File: src/rtl/mem_seg_pkg.sv
// Shared definitions for the MEM pipeline stage.
// Holds the opcode constants, the bubble instruction word, the IDLE/BUSY
// state encoding and a small decode helper used by mem_seg.
package mem_seg_pkg;

  // Opcode field is IR[31:26]
  localparam logic [5:0] OpLw   = 6'h23;
  localparam logic [5:0] OpSw   = 6'h2B;
  localparam logic [5:0] OpBeqz = 6'h04;

  // Instruction word presented downstream when no instruction is valid
  localparam logic [31:0] Bubble = 32'hFFFF_FFFF;

  typedef enum logic {
    StIdle = 1'b0,
    StBusy = 1'b1
  } state_t;

  // True for opcodes that access data memory
  function automatic logic is_mem_op(input logic [5:0] op);
    return (op == OpLw) || (op == OpSw);
  endfunction

endpackage

File: src/rtl/mem_seg_fsm.sv
// Memory-access sequencer for the MEM stage.
// Tracks IDLE/BUSY, counts falling edges spent waiting on memory and owns the
// sticky error flag. All state updates on the falling edge of clk.
//
// Ports:
//   clk        stage clock (falling-edge active)
//   rst        asynchronous active-high reset
//   start      aligned LW/SW presented by EX this cycle
//   misalign   LW/SW with a non-word-aligned address presented this cycle
//   mem_ready  memory completion, only meaningful while busy
//   busy       FSM is in BUSY (request outstanding)
//   load_done  current falling edge completes the access (busy & mem_ready)
//   err        sticky error: misaligned access or latency overrun
module mem_seg_fsm
  import mem_seg_pkg::*;
#(
  parameter int unsigned MEM_LAT_MAX = 15
) (
  input  logic clk,
  input  logic rst,
  input  logic start,
  input  logic misalign,
  input  logic mem_ready,
  output logic busy,
  output logic load_done,
  output logic err
);

  localparam int unsigned CntW = (MEM_LAT_MAX < 2) ? 1 : $clog2(MEM_LAT_MAX + 1);

  state_t          state_q;
  logic [CntW-1:0] cnt_q;
  logic [CntW-1:0] cnt_nxt;
  logic            err_q;

  assign cnt_nxt = cnt_q + CntW'(1);

  always_ff @(negedge clk or posedge rst) begin
    if (rst) begin
      state_q <= StIdle;
      cnt_q   <= '0;
      err_q   <= 1'b0;
    end else begin
      unique case (state_q)
        StIdle: begin
          // mem_ready is deliberately ignored here
          if (misalign) begin
            err_q <= 1'b1;
          end
          if (start) begin
            state_q <= StBusy;
            cnt_q   <= '0;
          end
        end
        StBusy: begin
          // Completion wins over a simultaneous latency overrun
          if (mem_ready) begin
            state_q <= StIdle;
          end else if (cnt_nxt == CntW'(MEM_LAT_MAX)) begin
            state_q <= StIdle;
            cnt_q   <= cnt_nxt;
            err_q   <= 1'b1;
          end else begin
            cnt_q <= cnt_nxt;
          end
        end
        default: state_q <= StIdle;
      endcase
    end
  end

  assign busy      = (state_q == StBusy);
  assign load_done = busy & mem_ready;
  assign err       = err_q;

endmodule

File: src/rtl/mem_seg.sv
// MEM pipeline stage: latches the EX results, decodes the opcode, drives the
// data-memory interface for LW/SW and resolves BEQZ branches.
// Stage registers update on the falling edge of clk and freeze while a memory
// access is outstanding; stall asks the upstream stages to freeze too.
//
// Ports:
//   clk, rst            falling-edge clock, async active-high reset
//   IRi, ALUi, Bi       instruction, ALU result/address/target, store data from EX
//   condi               branch condition from EX
//   IRo                 instruction to WB (bubble while busy)
//   ALUo, LMDo          latched ALU result, loaded memory data
//   PCsel, Target       branch taken and branch target
//   stall               upstream freeze request
//   ERRo                sticky error flag
//   mem_req, mem_we     memory request / write enable
//   mem_addr, mem_wdata byte address / store data
//   mem_rdata, mem_ready load data / memory done
module mem_seg
  import mem_seg_pkg::*;
#(
  parameter int unsigned MEM_LAT_MAX = 15
) (
  input  logic        clk,
  input  logic        rst,
  input  logic [31:0] IRi,
  input  logic [31:0] ALUi,
  input  logic [31:0] Bi,
  input  logic        condi,
  output logic [31:0] IRo,
  output logic [31:0] ALUo,
  output logic [31:0] LMDo,
  output logic        PCsel,
  output logic [31:0] Target,
  output logic        stall,
  output logic        ERRo,
  output logic        mem_req,
  output logic        mem_we,
  output logic [31:0] mem_addr,
  output logic [31:0] mem_wdata,
  input  logic [31:0] mem_rdata,
  input  logic        mem_ready
);

  logic [31:0] ir_q;
  logic [31:0] alu_q;
  logic [31:0] b_q;
  logic [31:0] lmd_q;
  logic        cond_q;

  logic        in_mem;
  logic        start;
  logic        misalign;
  logic        busy;
  logic        load_done;
  logic        err;
  logic [5:0]  op_q;

  // Decode of the incoming instruction; the FSM only acts on it while idle
  assign in_mem   = is_mem_op(IRi[31:26]);
  assign start    = in_mem & (ALUi[1:0] == 2'b00);
  assign misalign = in_mem & (ALUi[1:0] != 2'b00);

  assign op_q = ir_q[31:26];

  mem_seg_fsm #(
    .MEM_LAT_MAX(MEM_LAT_MAX)
  ) u_fsm (
    .clk      (clk),
    .rst      (rst),
    .start    (start),
    .misalign (misalign),
    .mem_ready(mem_ready),
    .busy     (busy),
    .load_done(load_done),
    .err      (err)
  );

  always_ff @(negedge clk or posedge rst) begin
    if (rst) begin
      ir_q   <= Bubble;
      alu_q  <= '0;
      b_q    <= '0;
      cond_q <= 1'b0;
      lmd_q  <= '0;
    end else begin
      if (!busy) begin
        ir_q   <= IRi;
        alu_q  <= ALUi;
        b_q    <= Bi;
        cond_q <= condi;
      end
      // A timed-out access never asserts load_done, so LMD is left untouched
      if (load_done && (op_q == OpLw)) begin
        lmd_q <= mem_rdata;
      end
    end
  end

  assign IRo       = busy ? Bubble : ir_q;
  assign ALUo      = alu_q;
  assign Target    = alu_q;
  assign LMDo      = lmd_q;
  assign PCsel     = !busy && (op_q == OpBeqz) && cond_q;
  assign stall     = busy;
  assign ERRo      = err;
  assign mem_req   = busy;
  assign mem_we    = busy && (op_q == OpSw);
  assign mem_addr  = alu_q;
  assign mem_wdata = b_q;

endmodule

File: config.mk
export PLATFORM = asap7
export DESIGN_NAME = mem_seg
export DESIGN_NICKNAME = d
export VERILOG_FILES = /design/src/rtl/mem_seg_pkg.sv /design/src/rtl/mem_seg_fsm.sv /design/src/rtl/mem_seg.sv
export SDC_FILE = /design/constraint.sdc
export NUM_CORES = 1
export LEC_CHECK = 0
export BUFFER_PORTS_ARGS = -buffer_cell BUFx3_ASAP7_75t_R
export CORE_ASPECT_RATIO = 0.9
export CORE_MARGIN = 1
export CORE_UTILIZATION = 49
export CORNER = BC
export DETAILED_ROUTE_END_ITERATION = 8
export PLACE_DENSITY = 0.89
export SYNTH_ARGS = -nofsm -noshare
export SYNTH_HDL_FRONTEND = slang
export SYNTH_SLANG_ARGS = --single-unit
File: constraint.sdc
# times in ps, capacitances in fF
create_clock -name clk -period 510 [get_ports clk]
set_clock_uncertainty 15 [all_clocks]
set_input_delay 76.5 -clock clk [delete_from_list [all_inputs] [get_ports clk]]
set_output_delay 76.5 -clock clk [all_outputs]
set_load 5 [all_outputs]
==> key figures <==
Yosys
  – Seq cells post-synth: around 140
  – Predominant post-synthesis flop cell: DFFASRHQNx1
  – Post-Syn Area: 94.9 µm²
  – Synth Instances: 670
  – Cell with the most instances after synthesis: DFFASRHQNx1
  – Yosys top cell area share: 53.9%
  – Syn_area_per_cell: about 0.14 µm²
  – Register area share after synthesis: 53.9%
  – Total of warnings raised by yosys: 1
  – Post-synthesis async set-or-reset flop share: 100%
  – Ranking of synthesized cells by area: DFFASRHQNx1, OA21x2, NAND2x1, BUFx2, INVx1
  – Synth top cells by count: DFFASRHQNx1, NAND2x1, OA21x2
  – Leading area contributor after synthesis: DFFASRHQNx1
  – Netlist cell types: 25

Cells and area
  – Multi-input gate area: 31.1 µm²
  – Nets: 1,338
  – Post-route cell area: 141 µm²
  – Register Area: around 50 µm²
  – Share of cells above drive strength 1: 43.3%
  – Fin util: 74.3%
  – FILL cells: 885
  – Fin cells: 1,313
  – Area grow syn2layout: 48.5%
  – Antenna Cells: 0

Pwr
  – Leakage: 78.0 nW
  – Sw Pwr: 0.436 mW
  – Sequential Power Share: 27.1%
  – P per Cell Area: 8920 mW/mm²
  – Peak supply drop: 0.00357 V
  – Int Power: 0.821 mW
  – Switching Share: 34.7%
  – Clk pwr share: between 50% and 60%
  – Logic pwr share: about 16%

Route
  – Initial DRT Pass Iterations: 4
  – Vias: between 7,000 and 8,000
  – Routed len/inst: 1.88 µm
  – M2 WL: 744 µm
  – Drt total wl: 2470 µm
  – Remaining antenna violation count: 0
  – Vias per cell: 6.03
  – Drt drc: 0
  – M3 wire len: 1130 µm
  – Detailed router's first-iteration violation count: approximately 160
  – M4 wire length: 352 µm

Setup path
  – CP bufs+invs: 2
  – FF-to-FF setup slack: between 150 and 200 ps
  – Critical Path Sink Type: output port
  – Critical-path maximum fanout: 34
  – Worst stage delay on the critical path: 51 ps
  – CP Data Arrival Time: about 460 ps
  – WP data required: 419 ps
  – Worst r2r src: u_fsm.busy
  – Crit path max-delay cell type: DFFASRHQNx1
  – CP cell instances: BUFx10 > NAND2x1 > BUFx3
  – CP Depth: 3
  – Crit start category: register
  – CP delay by family, top: flip-flops
  – RR Endpoint: ALUo[9]
  – Worst r2r path cells: 7
  – Setup CP Type: register to output port

Timing
  – Rel. slew slack: -1.69%
  – RSZ-0062 raised after global routing: true
  – Max-slew violation count: 15
  – Setup Viol. Count Final: 36
  – Setup slack after layout: -44.1 ps
  – Slew @ Worst Pin: 325 ps
  – Hold Slack: 30.9 ps
  – Hold Violations, Final: 0

Hold path
  – Hold WC Path Type: register to register
  – Hold path depth: 1
  – Hold EP: u_fsm.cnt_q[3]
  – Hold path startpoint: u_fsm.cnt_q[3]

Clock tree
  – CTS Buf Count: 17
  – H-tree Lvls: 4
  – Clk slew on worst S/H paths: about 8.6 ps
  – TritonCTS clock tree: built
  – CTS Buffer Depth: 2
  – CTS root buf: BUFx4
  – Clock latency reported for the late side of the worst-skew pair: 70 ps
  – # clock sinks: 135

Place
  – Hpwl dp: 1780 µm
  – DP Cell Count: around 1,100
  – Routability cong.: 0.566
  – IO Port Bufs: 328
  – DP Area: ~130 µm²

Run status
  – Outcome: finished with violations
  – Failing checks: max-slew violations, negative setup slack

GRT
  – Pin count of the biggest net entering global routing: 126
  – First-pass GRT wire length: ~3800 µm
  – GRT Total Usage: 11.6%
  – Remaining Overflow, GRT: 0
  – Vias in the first global route: a little over 8,000

Floorplan
  – Die area: between 200 and 300 µm²
  – Starting density of the core: 50.0%
  – Row count: 48
  – Chip Width: 16.7 µm
  – Core area: 190 µm²
  – Die extent in y: 15.2 µm
  – IO Count: 329

Run
  – Max Cap Viol: 0
-- cells in the final DEF, fill, tap and decap left out, types with 2 or more instances in the layout --
cell type,instances
OA21x2,130
BUFx3,333
INVx5,2
CKINVDCx5p33,3
OAI21x1,4
AO21x1,3
OR3x1,33
DFFASRHQNx1,135
TIEHIx1,135
OR3x4,2
BUFx24,5
INVx1,243
OR2x2,2
NAND2x1,124
BUFx10,17
BUFx6f,16
BUFx12,2
INVx3,2
AND5x1,2
NOR2x1,5
NAND2x2,8
-- logic make-up (layout without fill, tap and decap cells) --
| family | Yosys count | in the layout | share of synthesized area (%) |
|---|---|---|---|
| other cells | 1 | 135 | 0.0461 |
| compound gates | 140 | 140 | 15.2 |
| buf+inv | 212 | 625 | 13.8 |
| simple gates | 182 | 182 | 17.1 |
| flops | 135 | 135 | 53.9 |
-- sequential cells by signal (all words and copies together) (netlist names) --
signal and flops:
u_fsm.busy 1, LMDo 32, u_fsm.err 1, u_fsm.cnt_q 4, cond_q 1, ALUo 32, ir_q 32, mem_wdata 32
-- power by group through the flow --
stage	Combinational, mW	Sequential [mW]	Clock, mW
3_3_place_gp	0.195	0.344	0.0795
5_1_grt	0.209	0.342	0.749
6_report	0.203	0.341	0.714
2_1_floorplan	0.126	0.341	0.0795
4_1_cts	0.201	0.341	0.714
3_5_place_dp	0.197	0.344	0.0795
-- worst register-to-register path: stages, from the launching register on --
cell,delay [ps]
DFFASRHQNx1,50
BUFx3,20
BUFx6f,14
INVx5,6
BUFx3,13
BUFx6f,27
NAND2x1,144
OA21x2,21
-- worst max path at each step --
stage,slack (ps),from,to
floorplan,1,u_fsm.busy,stall
global placement,27,u_fsm.busy,mem_we
detailed placement,25,u_fsm.busy,mem_we
CTS,-42,u_fsm.busy,IRo[20]
global route,-52,u_fsm.busy,IRo[22]
finish,-44,u_fsm.busy,IRo[22]
-- layer usage --
metal  global-route usage (%)  part of all wire (%)  vias up
M5                       8.38                   9.7        0
M1                          -                     -     2936
M3                       20.8                    46      762
M2                       22.3                    30     3962
M4                       6.61                    14      262
M7                          0                     0        -
M6                          0                     0        0
-- cell type report --
type	count	share of cell area (%)
Sequential cell	135	36.3
Inverter	110	3.48
Tie cell	135	4.19
Multi-Input combinational cell	322	22.0
Tap cell	96	1.99
Timing Repair Buffer	350	22.5
Clock inverter	141	5.25
Clock buffer	24	4.27
-- repair_timing --
action | 4_1_cts | 5_1_grt
hold endpoints to repair | 0 | 0
pin swaps | 8 | 0
setup buffers | 6 | 1
endpoints found under the setup margin | 36 | 36
hold buffers | 0 | 0
resized for setup | 26 | 8
-- metrics by stage --
step                      worst slack, ps  power [mW]  setup TNS, ps
final                               -44.1        1.26          -1222
after floorplan                      1.17       0.547              0
after global placement               26.5       0.619              0
after CTS                           -41.9        1.26          -1192
after global routing                -51.7        1.30          -1526
after detailed placement             25.0       0.621              0
No activity file was read; power rests on OpenSTA's default activity.
